## src/rtl/pipe_hazard_ctrl.sv

```systemverilog
// Hazard sequencer for the 5-stage MIPS pipeline: load-use stalls, branch-taken
// flushes and a data-memory req/ack wait with timeout, plus a stall-cycle counter.
module pipe_hazard_ctrl #(
    parameter int MEM_TIMEOUT = 16,
    parameter int CNT_W       = 16
) (
    input  logic             clk,
    input  logic             rst,
    input  logic             idex_memread,
    input  logic [4:0]       idex_rt,
    input  logic [4:0]       ifid_rs,
    input  logic [4:0]       ifid_rt,
    input  logic             exmem_branch,
    input  logic             exmem_memread,
    input  logic             exmem_memwrite,
    input  logic             exmem_zflag,
    input  logic             dmem_ack,
    output logic             dmem_req,
    output logic             pc_en,
    output logic             pc_src,
    output logic             ifid_en,
    output logic             ifid_flush,
    output logic             idex_en,
    output logic             idex_flush,
    output logic             exmem_en,
    output logic             exmem_flush,
    output logic             memwb_flush,
    output logic             mem_err,
    output logic [CNT_W-1:0] stall_cnt
);

    localparam int WAIT_W = (MEM_TIMEOUT > 2) ? $clog2(MEM_TIMEOUT) : 1;
    localparam logic [WAIT_W-1:0] WAIT_LAST = WAIT_W'(MEM_TIMEOUT - 1);

    typedef enum logic {RUN, MEMWAIT} state_t;

    state_t             state_reg, state_next;
    logic [WAIT_W-1:0]  wait_cnt_reg, wait_cnt_next;
    logic               mem_err_reg;
    logic [CNT_W-1:0]   stall_cnt_reg;

    logic       mem_acc;
    logic       take_br;
    logic       ld_use;
    logic       timeout;
    logic       mem_wait;
    logic [1:0] src_match;
    logic [4:0] src_reg [2];

    assign src_reg[0] = ifid_rs;
    assign src_reg[1] = ifid_rt;

    generate
        for (genvar gi = 0; gi < 2; gi++) begin : g_src_cmp
            assign src_match[gi] = (idex_rt == src_reg[gi]);
        end
    endgenerate

    assign mem_acc = exmem_memread | exmem_memwrite;
    assign take_br = exmem_branch & exmem_zflag;
    assign ld_use  = idex_memread & (idex_rt != 5'd0) & (|src_match);

    // An ack arriving on the last wait cycle counts as a normal completion, not a timeout.
    assign timeout  = (state_reg == MEMWAIT) && (wait_cnt_reg == WAIT_LAST) && !dmem_ack;
    assign mem_wait = ((state_reg == RUN) && mem_acc && !dmem_ack) ||
                      ((state_reg == MEMWAIT) && !dmem_ack && !timeout);

    always_comb begin
        state_next    = state_reg;
        wait_cnt_next = '0;
        case (state_reg)
            RUN: begin
                if (mem_acc && !dmem_ack)
                    state_next = MEMWAIT;
            end
            MEMWAIT: begin
                if (dmem_ack || timeout)
                    state_next = RUN;
                else
                    wait_cnt_next = wait_cnt_reg + 1'b1;
            end
            default: state_next = RUN;
        endcase
    end

    always_comb begin
        dmem_req    = mem_acc & !rst;
        pc_en       = 1'b1;
        pc_src      = 1'b0;
        ifid_en     = 1'b1;
        ifid_flush  = 1'b0;
        idex_en     = 1'b1;
        idex_flush  = 1'b0;
        exmem_en    = 1'b1;
        exmem_flush = 1'b0;
        memwb_flush = 1'b0;
        if (rst) begin
            pc_en       = 1'b0;
            ifid_en     = 1'b0;
            ifid_flush  = 1'b1;
            idex_en     = 1'b0;
            idex_flush  = 1'b1;
            exmem_en    = 1'b0;
            exmem_flush = 1'b1;
            memwb_flush = 1'b1;
        end else if (mem_wait) begin
            // Whole front of the pipe freezes; MEM/WB gets bubbles until the access lands.
            pc_en       = 1'b0;
            ifid_en     = 1'b0;
            idex_en     = 1'b0;
            exmem_en    = 1'b0;
            memwb_flush = 1'b1;
        end else if (take_br) begin
            pc_src      = 1'b1;
            ifid_flush  = 1'b1;
            idex_flush  = 1'b1;
            exmem_flush = 1'b1;
        end else if (ld_use) begin
            pc_en      = 1'b0;
            ifid_en    = 1'b0;
            idex_flush = 1'b1;
        end
    end

    always_ff @(posedge clk) begin
        if (rst) begin
            state_reg     <= RUN;
            wait_cnt_reg  <= '0;
            mem_err_reg   <= 1'b0;
            stall_cnt_reg <= '0;
        end else begin
            state_reg    <= state_next;
            wait_cnt_reg <= wait_cnt_next;
            if (timeout)
                mem_err_reg <= 1'b1;
            if (!pc_en && (stall_cnt_reg != {CNT_W{1'b1}}))
                stall_cnt_reg <= stall_cnt_reg + 1'b1;
        end
    end

    assign mem_err   = mem_err_reg;
    assign stall_cnt = stall_cnt_reg;

endmodule

```

## config.mk

```make
export PLATFORM = asap7
export DESIGN_NAME = pipe_hazard_ctrl
export DESIGN_NICKNAME = d
export VERILOG_FILES = /design/src/rtl/pipe_hazard_ctrl.sv
export SDC_FILE = /design/constraint.sdc
export NUM_CORES = 1
export LEC_CHECK = 0
export BUFFER_PORTS_ARGS = -buffer_cell BUFx4_ASAP7_75t_R
export CAP_MARGIN = 20
export CORE_MARGIN = 1.2
export CORE_UTILIZATION = 51
export CORNER = TC
export DETAILED_ROUTE_END_ITERATION = 16
export PLACE_DENSITY = 0.78
export SYNTH_ARGS = -nofsm -noshare
export SYNTH_HDL_FRONTEND = slang
export SYNTH_SLANG_ARGS = --single-unit
```

## constraint.sdc

```tcl
# times in ps, capacitances in fF
create_clock -name clk -period 380 [get_ports clk]
set_input_delay 38 -clock clk [delete_from_list [all_inputs] [get_ports clk]]
set_output_delay 38 -clock clk [all_outputs]
set_load 0.5 [all_outputs]
```

**Yosys cells after proc, flatten, opt, wreduce, memory -nomap -nowiden**

Cells that the tools add are included.

- Flip-flop bits (word level): 22
- Input bits: 23
- Output and inout bits: 27
- Logic and storage cells: 52

- $add $sub $neg: 2
- Eq/ne operators: 4
- Muxes and demuxes: 19
- Bitwise operators: 6
- Reduce and logical (&&, ||, !) cells: 17

Operators by type and width:

| cell | number |
|---|---|
| 1-bit 2-to-1 mux | 18 |
| 16-bit by 1-bit adder with 16-bit output, second input constant | 1 |
| 16-bit inequality test, second input constant | 1 |
| 5-bit equality test | 2 |
| 1-bit logical AND | 8 |
| 5-bit nonzero test | 1 |
| 4-bit by 1-bit adder with 4-bit output, second input constant | 1 |
| 1-bit bitwise AND | 4 |
| 4-bit equality test, second input constant | 1 |
| 1-bit zero test | 4 |
| 3-bit OR reduction | 1 |
| 1-bit logical OR | 2 |
| 1-bit case mux with 2 select lines | 1 |
| 2-bit OR reduction | 1 |
| 1-bit inverter | 1 |
| 1-bit OR | 1 |

**Logic depth before layout (Yosys ltp)**

Gate-level depths: netlist of the first run.

- Word-level depth: 10
- Depth in mapped cells: 9
- Gate-level depth less buffers: 7

**Worst setup path after synthesis of the first run**

Ideal clock, no wire load.

- Kind: flip-flop to flip-flop
- Start: register stall_cnt_reg[0] (netlist: stall_cnt[0])
- End: register stall_cnt_reg[10] (netlist: stall_cnt[10])
- Library setup time: 20.1 ps
- Arrival time: 295.6 ps
- Data required time: 359.9 ps
- Path slack: 64.3 ps
- Cell stages (with the launch flop): 9
- Buffers on the path: 2
- Clock period less this slack: 315.7 ps
- Path through: DFFHQNx1 OR4x1 OR5x1 BUFx3 NOR3x2 AO21x2 BUFx6f OR3x1 AND3x2

- Longest elaborated chain between the ends: 2
- Elaborated cells between the ends (all ways): 3
- Classes of those cells: add/sub: 1; eq/ne: 1; reduce/logical: 1

Ends and longest elaborated chain:

| element | RTL line | source |
|---|---|---|
| from (decl) | 40 | `logic [CNT_W-1:0] stall_cnt_reg;` |
| from (signal assigned) | 137 | `stall_cnt_reg <= stall_cnt_reg + 1'b1;` |
| parallel branches: the longest is 2 deep, another holds 16-bit by 1-bit adder with 16-bit output | - |  |

Parallel ways; which one is timed is not known.
A chain may end at the register's enable or synchronous reset.

**Worst setup path after layout of the first run**

- Start: register wait_cnt_reg[2]
- End: output pc_en

- Longest elaborated chain between the ends: 8

Ends and longest elaborated chain:

| element | RTL line | source |
|---|---|---|
| from (decl) | 38 | `logic [WAIT_W-1:0] wait_cnt_reg, wait_cnt_next;` |
| from (signal assigned) | 133 | `wait_cnt_reg <= wait_cnt_next;` |
| 4-bit equality test | 64 | `assign timeout = (state_reg == MEMWAIT) && (wait_cnt_reg == WAIT_LAST) && !dmem_ack;` |
| 1-bit logical AND (2 in series) | 64 |  |
| 1-bit zero test | 66 | `((state_reg == MEMWAIT) && !dmem_ack && !timeout);` |
| 1-bit logical AND | 66 |  |
| 1-bit logical OR | 65 | `assign mem_wait = ((state_reg == RUN) && mem_acc && !dmem_ack) \|\|` |
| 1-bit 2-to-1 mux | 106 | `end else if (mem_wait) begin` |
| 1-bit 2-to-1 mux | 97 | `if (rst) begin` |
| to (decl) | 19 | `output logic pc_en,` |

Every way passes these cells.

==> flow_metrics.env, run 1 <==
export IMPL_hold_depth=2
export IMPL_clk_latency_ps=50
export IMPL_vias=1377
export IMPL_setup_tns_ps=0
export IMPL_num_rows=21
export IMPL_crit_chain="OR5x1, OA211x2, OR2x2, INVx5, AND2x2, BUFx4"
export IMPL_routedWlPerCell_um=1.52
export IMPL_fin_crit_sh_pct=91.8
export IMPL_final_max_slew_viol_count=0
export IMPL_worst_setup_path_end_kind="output pin"
export IMPL_die_w_um=8.48
export IMPL_hold_path_class="input port to register"
export IMPL_reg2reg_to="stall_cnt[13]"
export IMPL_synth_xor_area_share_pct=11.1
export IMPL_wl_m4_um=61
export IMPL_critPathMaxFanout=5
export IMPL_fp_dieH_um=8.48
export IMPL_drive_above_1_share_pct=50.8
export IMPL_final_common_cell="BUFx4"
export IMPL_ctsRootBufferMaster="BUFx2"
export IMPL_vdd_drop_max_v=0.00150
export IMPL_clockBufferDepth=2
export IMPL_final_antenna_net_count=0
export IMPL_m4_usage_pct=5.92
export IMPL_netlist_area_um2=18.9
export IMPL_finalSetupViolCount=0
export IMPL_syn_to_final_growth_pct=30.6
export IMPL_path_clk_slew_ps=41
export IMPL_reg2reg_depth=7
export IMPL_layout_nets=215
export IMPL_postSynthNetCount=169
export IMPL_syn_avg_cell_area_um2=0.129
export IMPL_io_pins=50
export IMPL_yosys_area_share_simple_pct=23.1
export IMPL_holdWs_ps=3.88
export IMPL_grtUsageTotal_pct=6.46
export IMPL_postCtsHoldBufs=0
export IMPL_cts_sinks=22
export IMPL_criticalPathCategory="register to output pin"
export IMPL_max_stage_delay_ps=72
export IMPL_crit_end="pc_en"
export IMPL_wl_m2_um=119
export IMPL_start_util_pct=55.5
export IMPL_port_buffer_count=49
export IMPL_dp_hpwl_um=305
export IMPL_reg2reg_from="stall_cnt[0]"
export IMPL_dr_pass1_iters=2
export IMPL_tightest_slew_ps=100
export IMPL_grt_use_m2_pct=11.5
export IMPL_cp_required_ps=342
export IMPL_place_ws_ps=43.7
export IMPL_maxCapViolCount=0
export IMPL_busiest_layer="M3"
export IMPL_cts_resized=0
export IMPL_grt_pass1_vias=1409
export IMPL_setup_slack_ps=31.3
export IMPL_grt_max_degree=21
export IMPL_cts_setup_buffers=0
export IMPL_core_area_um2=34.0
export IMPL_yosys_register_bits=22
export IMPL_n_antenna_cell=0
export IMPL_synth_fa_ha_area_share_pct=0
export IMPL_post_synth_num_cell_types=26
export IMPL_hold_viol_final=0
export IMPL_crit_path_start="wait_cnt_reg[2]"
export IMPL_synth_cells=146
export IMPL_p_leak_uw=0.0242
export IMPL_dieArea_um2=71.9
export IMPL_run_status="finished clean"
export IMPL_powerDensity_mw_per_mm2=5310
export IMPL_cts_tree="done"
export IMPL_clock_fmax_mhz=2870
export IMPL_vias_per_cell=5.91
export IMPL_grt_pass1_wl_um=592
export IMPL_drc_errors=0
export IMPL_wl_m3_um=157
export IMPL_cts_buffers=3
export IMPL_drt_iter0_markers=11
export IMPL_gr_total_overflow=0
export IMPL_rrSetupSlack_ps=37
export IMPL_rsz0062_at_grt="false"
export IMPL_drt_wl_total_um=353
export IMPL_final_cell_mix="49 x BUFx4, 22 x DFFHQNx1, 21 x INVx1"
export IMPL_total_power_uw=131
export IMPL_min_delay_start="rst"
export IMPL_synth_comb_area_leader="simple AND/OR/NAND/NOR gates"
export IMPL_skew_ps=5.49
export IMPL_slew_headroom_pct=68.6
export IMPL_h_tree_depth=1
export IMPL_grtUsagem3_pct=12.3
export IMPL_synth_compound_area_share_pct=22.0
export IMPL_gp_congestion=0.513
export IMPL_crit_arrival_ps=311
export IMPL_period_needed_ps=349
export IMPL_start_kind="register"
export IMPL_crit_slowest_cell="DFFHQNx1"
export IMPL_largest_register_ffs=16
export IMPL_ys_seq_area_share_pct=34.0
export IMPL_synth_warnings=1
[synthesized netlist by cell type, drive strengths merged]
library cell / instances / area [um^2]
AO221: 1 / 0.146
DFFHQN: 22 / 6.42
OR2: 9 / 0.787
OR5: 5 / 0.583
NOR3: 1 / 0.292
AOI21: 4 / 0.467
AND2: 5 / 0.437
OA211: 10 / 1.17
XOR2: 10 / 1.60
NAND2: 2 / 0.175
OA21: 2 / 0.204
OR3: 10 / 0.875
BUF: 9 / 0.831
OAI21: 11 / 1.28
NOR2: 5 / 0.437
OR4: 4 / 0.408
INV: 22 / 1.02
AOI211: 3 / 0.525
XNOR2: 3 / 0.481
AO21: 4 / 0.365
AND3: 4 / 0.365
[worst min-delay path by stage]
| stage | endpoint | slack, ps |
|---|---|---|
| floorplan | mem_err | 50 |
| global placement | mem_err | 53 |
| detailed placement | mem_err | 54 |
| CTS | mem_err | 4 |
| global route | mem_err | 2 |
| finish | mem_err | 4 |
[routing by layer]
metal | up-vias | share of wire (%)
M1 | 583 | -
M2 | 694 | 34
M3 | 78 | 44
M4 | 22 | 17
M5 | 0 | 3.7
M6 | 0 | 0
M7 | - | 0
[area by class of cell]
cell class / instances / area, um^2
clock inverter: 1 / 0.0729
timing repair buffer: 50 / 5.09
sequential: 22 / 6.42
clock buffer: 3 / 0.219
multi-input combinational: 93 / 10.6
inverter: 22 / 1.02
fill: 187 / 9.35
tap: 42 / 1.22
[cells by family after synthesis]
logic type	count (synthesis)
simple gates	45
buf+inv	31
xor+xnor	13
compound gates	35
flops	22
[critical path: cells and delay by family (launching register included)]
| family | cells | cell delay, ps |
|---|---|---|
| simple gates | 3 | 109 |
| compound gates | 1 | 41 |
| flops | 1 | 72 |
| buf+inv | 2 | 39 |
[stage by stage]
| step | std cells | utilization [%] | area [um^2] |
|---|---|---|---|
| after floorplan | 146 | - | 18.9 |
| after global placement | 229 | 71.6 | 24.3 |
| after detailed placement | 229 | 71.6 | 24.3 |
| after CTS | 233 | 72.5 | 24.6 |
| after global routing | 233 | 72.5 | 24.6 |
| final | 233 | 72.5 | 24.6 |
[power breakdown]
part / switching, uW / internal (uW) / total [uW] / leakage, uW
combinational: 10.5 / 18.1 / 28.6 / 0.0191
clock: 21.8 / 9.32 / 31.1 / 0.000281
sequential: 1.49 / 69.5 / 71.0 / 0.00484
No activity file was read; power rests on OpenSTA's default activity.
==> run 2, diff against run 1 <==
- CELL_PAD_IN_SITES_DETAIL_PLACEMENT: unset -> 0
- CELL_PAD_IN_SITES_GLOBAL_PLACEMENT: unset -> 1
- CORE_UTILIZATION: 51 -> 39
- SKIP_LAST_GASP: unset -> 1
==> flow_metrics.env, run 2 (synthesis gave the netlist of run 1 again) <==
export IMPL_whs_endpoint="stall_cnt[15]"
export IMPL_path_clk_slew_ps=38
export IMPL_fin_crit_sh_pct=92.7
export IMPL_reg2reg_from="stall_cnt[0]"
export IMPL_largest_register_ffs=16
export IMPL_vias_per_cell=5.89
export IMPL_tightest_slew_ps=101
export IMPL_drt_wl_total_um=376
export IMPL_fin_cells=242
export IMPL_dp_cells=238
export IMPL_p_leak_uw=0.0244
export IMPL_period_needed_ps=352
export IMPL_swShare_pct=24.7
export IMPL_min_delay_start="rst"
export IMPL_final_max_slew_viol_count=0
export IMPL_grt_pass1_wl_um=631
export IMPL_nFillCells=277
export IMPL_gr_total_overflow=0
export IMPL_clk_latency_ps=48
export IMPL_ctsRootBufferMaster="BUFx2"
export IMPL_criticalPathCategory="register to output pin"
export IMPL_crit_arrival_ps=314
export IMPL_reg2reg_to="stall_cnt[13]"
export IMPL_num_rows=25
export IMPL_grt_pass1_vias=1455
export IMPL_drt_iter0_markers=21
export IMPL_p_clk_share_pct=25.4
export IMPL_grtUsagem3_pct=10.4
export IMPL_layout_nets=216
export IMPL_hold_viol_final=0
export IMPL_slew_headroom_pct=68.3
export IMPL_cts_resized=0
export IMPL_busiest_layer="M2"
export IMPL_drc_errors=0
export IMPL_grt_use_m2_pct=10.5
export IMPL_crit_slowest_cell="DFFHQNx1"
export IMPL_clockBufferDepth=2
export IMPL_p_switching_uw=33.1
export IMPL_cts_buffers=3
export IMPL_critPathTopFamily="simple AND/OR/NAND/NOR gates"
export IMPL_skew_ps=4.33
export IMPL_p_seq_share_pct=53.0
export IMPL_io_pins=50
export IMPL_final_cell_mix="49 x BUFx4, 22 x DFFHQNx1, 21 x INVx1"
export IMPL_rsz0062_at_grt="false"
export IMPL_setup_tns_ps=0
export IMPL_cp_required_ps=342
export IMPL_final_common_cell="BUFx4"
export IMPL_postCtsHoldBufs=0
export IMPL_run_status="finished clean"
export IMPL_intPower_uw=101
export IMPL_dr_pass1_iters=3
export IMPL_crit_chain="OR5x1, OA211x2, OR2x2, INVx5, AND2x2, BUFx4"
export IMPL_hold_depth=2
export IMPL_m4_usage_pct=3.54
export IMPL_port_buffer_count=49
export IMPL_dieArea_um2=87.5
export IMPL_start_util_pct=40.4
export IMPL_worst_setup_path_end_kind="output pin"
export IMPL_fp_dieH_um=9.36
export IMPL_vdd_drop_max_v=0.00116
export IMPL_critPathMaxFanout=5
export IMPL_powerDensity_mw_per_mm2=5360
export IMPL_drive_above_1_share_pct=51.0
export IMPL_die_w_um=9.36
export IMPL_clock_fmax_mhz=2840
export IMPL_syn_to_final_growth_pct=32.5
export IMPL_cts_setup_buffers=0
export IMPL_finalSetupViolCount=0
export IMPL_crit_buf_inv=2
export IMPL_dp_hpwl_um=320
export IMPL_reg2reg_depth=7
export IMPL_h_tree_depth=1
export IMPL_rrSetupSlack_ps=35
export IMPL_max_stage_delay_ps=71
export IMPL_maxCapViolCount=0
export IMPL_final_antenna_net_count=0
export IMPL_cts_sinks=22
export IMPL_grt_max_degree=16
export IMPL_start_kind="register"
export IMPL_routedWlPerCell_um=1.55
export IMPL_core_area_um2=46.7
export IMPL_cts_tree="done"
export IMPL_n_antenna_cell=0
export IMPL_hold_path_class="input port to register"
export IMPL_p_comb_share_pct=21.6
export IMPL_grtUsageTotal_pct=5.53
export IMPL_gp_congestion=0.509
export IMPL_vias=1425
[run 2: cell count changes in the layout (fill, tap and decap cells not counted)]
| cell | delta |
|---|---|
| BUFx3 | +1 |
| BUFx4f | +1 |
| INVx3 | -1 |
[run 2: worst register-to-register path, delay by kind of cell, from the launching register on]
kind / cells / stage delay (ps)
simple gates: 5 / 205
flops: 1 / 73
buf+inv: 1 / 35
compound gates: 1 / 21
[run 2: through the flow]
stage	hold slack, ps	area [um^2]	setup WS [ps]	utilization (%)	total power (uW)
2_1_floorplan	50.4	18.9	64.3	-	91.5
3_3_place_gp	53.9	24.7	42.1	52.9	103
3_5_place_dp	53.9	24.7	35.5	52.9	103
4_1_cts	6.93	25.0	25.9	53.6	135
5_1_grt	4.94	25.0	14.8	53.6	138
6_report	8.13	25.0	27.8	53.6	134
[run 2: metal layers]
layer	up-vias	routed length (um)	part of all wire [%]
M7	-	0	0
M3	85	171	45
M6	0	0	0
M5	0	18	4.8
M2	732	139	37
M1	585	-	-
M4	23	47	13
[run 2: power groups by stage]
stage,combinational (uW),sequential (uW),clock [uW]
after floorplan,17.6,73.9,0
after global placement,29.0,74.0,0
after detailed placement,29.1,74.2,0
after CTS,29.2,71.1,34.9
after global routing,30.4,71.2,36.9
final,28.9,71.1,34.0
[run 2: layout make-up]
type / count / area (um^2) / share of cell area [%]
Sequential cell: 22 / 6.42 / 25.7
Inverter: 22 / 1.02 / 4.08
Tap cell: 50 / 1.46 / 5.83
Timing Repair Buffer: 51 / 5.18 / 20.7
Clock buffer: 4 / 0.335 / 1.34
Multi-Input combinational cell: 93 / 10.6 / 42.4
[run 2: worst max path at each step]
| stage | from | endpoint | slack [ps] | cells after the start |
|---|---|---|---|---|
| after detailed placement | stall_cnt[0] | stall_cnt[13] | 35 | 7 |
| after CTS | wait_cnt_reg[2] | pc_en | 26 | 6 |
| after global placement | stall_cnt[0] | stall_cnt[13] | 42 | 7 |
| after global routing | wait_cnt_reg[2] | ifid_en | 15 | 6 |
| final | wait_cnt_reg[2] | ifid_en | 28 | 6 |
| after floorplan | stall_cnt[0] | stall_cnt[10] | 64 | 8 |
==> run 3, diff against run 2 <==
- CORE_UTILIZATION: 39 -> 40
- CTS_BUF_LIST: unset -> BUFx4_ASAP7_75t_R
- PLACE_DENSITY: 0.78 -> 0.8
==> flow_metrics.env, run 3 (synthesis gave the netlist of run 1 again) <==
export IMPL_fin_cells=238
export IMPL_criticalPathCategory="register to output pin"
export IMPL_layout_nets=215
export IMPL_clock_fmax_mhz=2850
export IMPL_fin_crit_sh_pct=92.5
export IMPL_dr_pass1_iters=4
export IMPL_drt_iter0_markers=27
export IMPL_maxCapViolCount=0
export IMPL_core_area_um2=44.1
export IMPL_cp_required_ps=342
export IMPL_cts_sinks=22
export IMPL_clk_latency_ps=52
export IMPL_grt_pass1_wl_um=636
export IMPL_start_kind="register"
export IMPL_h_tree_depth=1
export IMPL_grt_pass1_vias=1403
export IMPL_gp_congestion=0.505
export IMPL_slew_headroom_pct=69.5
export IMPL_period_needed_ps=351
export IMPL_drt_wl_total_um=384
export IMPL_cts_setup_buffers=0
export IMPL_cts_tree="done"
export IMPL_grtUsageTotal_pct=5.55
export IMPL_drive_above_1_share_pct=50.5
export IMPL_hold_depth=2
export IMPL_dp_hpwl_um=321
export IMPL_reg2reg_depth=6
export IMPL_gr_total_overflow=0
export IMPL_powerDensity_mw_per_mm2=5390
export IMPL_die_w_um=9.27
export IMPL_vdd_drop_max_v=0.00173
export IMPL_run_status="finished clean"
export IMPL_routedWlPerCell_um=1.61
export IMPL_worst_setup_path_end_kind="output pin"
export IMPL_setup_tns_ps=0
export IMPL_grt_max_degree=21
export IMPL_vias=1418
export IMPL_start_util_pct=42.8
export IMPL_rrSetupSlack_ps=44
export IMPL_hold_viol_final=0
export IMPL_io_pins=50
export IMPL_postCtsHoldBufs=0
export IMPL_largest_register_ffs=16
export IMPL_finalSetupViolCount=0
export IMPL_fp_dieH_um=9.27
export IMPL_num_rows=24
export IMPL_final_cell_mix="52 x BUFx4, 22 x DFFHQNx1, 21 x INVx1"
export IMPL_whs_endpoint="mem_err"
export IMPL_vias_per_cell=5.96
export IMPL_critPathMaxFanout=5
export IMPL_p_leak_uw=0.0243
export IMPL_rsz0062_at_grt="false"
export IMPL_fin_util_pct=56.3
export IMPL_reg2reg_from="stall_cnt[0]"
export IMPL_crit_arrival_ps=313
export IMPL_final_max_slew_viol_count=0
export IMPL_hold_path_class="input port to register"
export IMPL_port_buffer_count=49
export IMPL_holdWs_ps=7.74
export IMPL_cts_buffers=3
export IMPL_final_antenna_net_count=0
export IMPL_tightest_slew_ps=97.6
export IMPL_dieArea_um2=85.9
export IMPL_min_delay_start="rst"
export IMPL_final_common_cell="BUFx4"
export IMPL_n_antenna_cell=0
export IMPL_cts_resized=0
export IMPL_dp_cells=235
export IMPL_clockBufferDepth=2
export IMPL_ctsRootBufferMaster="BUFx4"
export IMPL_path_clk_slew_ps=23
export IMPL_drc_errors=0
export IMPL_reg2reg_to="stall_cnt[10]"
export IMPL_syn_to_final_growth_pct=31.6
export IMPL_skew_ps=2.93
## run 3: cell types whose count changed in the layout (fill, tap and decap cells not counted)
cell    previous run  this run
BUFx2              3         0
BUFx4             49        52
BUFx3              2         1
BUFx4f             1         0
## run 3: worst max-delay path: stages, from the launching register on
cell and delay (ps):
DFFHQNx1 67, OR5x1 50, OA211x2 42, OR2x2 34
INVx5 12, AND2x2 28, BUFx4 27
## run 3: area by class of cell
class	instances	area [um^2]
Fill cell	256	19.3
Multi-Input combinational cell	93	10.6
Sequential cell	22	6.42
Timing Repair Buffer	50	5.09
Tap cell	48	1.40
Inverter	22	1.02
Clock buffer	3	0.306
## run 3: routing by layer
metal | vias to the layer above | routed length (um) | GRT usage [%]
M7 | - | 0 | 0
M6 | 0 | 0 | 0
M5 | 0 | 14 | 2.10
M4 | 18 | 47 | 3.47
M3 | 80 | 173 | 10.4
M2 | 738 | 149 | 11.3
M1 | 582 | - | -
## run 3: where the power goes
part / internal [uW] / total, uW / switching, uW
clock: 14.5 / 34.1 / 19.6
combinational: 18.1 / 28.6 / 10.6
sequential: 69.7 / 71.2 / 1.44
total: 102 / 134 / 31.7
## run 3: through the flow
step                      power, uW  cell area (um^2)  setup WS (ps)
after floorplan                91.5              18.9           64.3
after global placement          103              24.5           44.6
after detailed placement        103              24.5           40.1
after CTS                       135              24.8           28.5
after global routing            138              24.8           19.4
final                           134              24.8           28.5
## run 3: worst max path at each step
stage                    start             to  slack, ps
4_1_cts        wait_cnt_reg[2]        ifid_en         29
5_1_grt        wait_cnt_reg[2]        ifid_en         19
2_1_floorplan     stall_cnt[0]  stall_cnt[10]         64
3_5_place_dp      stall_cnt[0]  stall_cnt[10]         40
6_report       wait_cnt_reg[2]          pc_en         29
3_3_place_gp      stall_cnt[0]  stall_cnt[10]         45
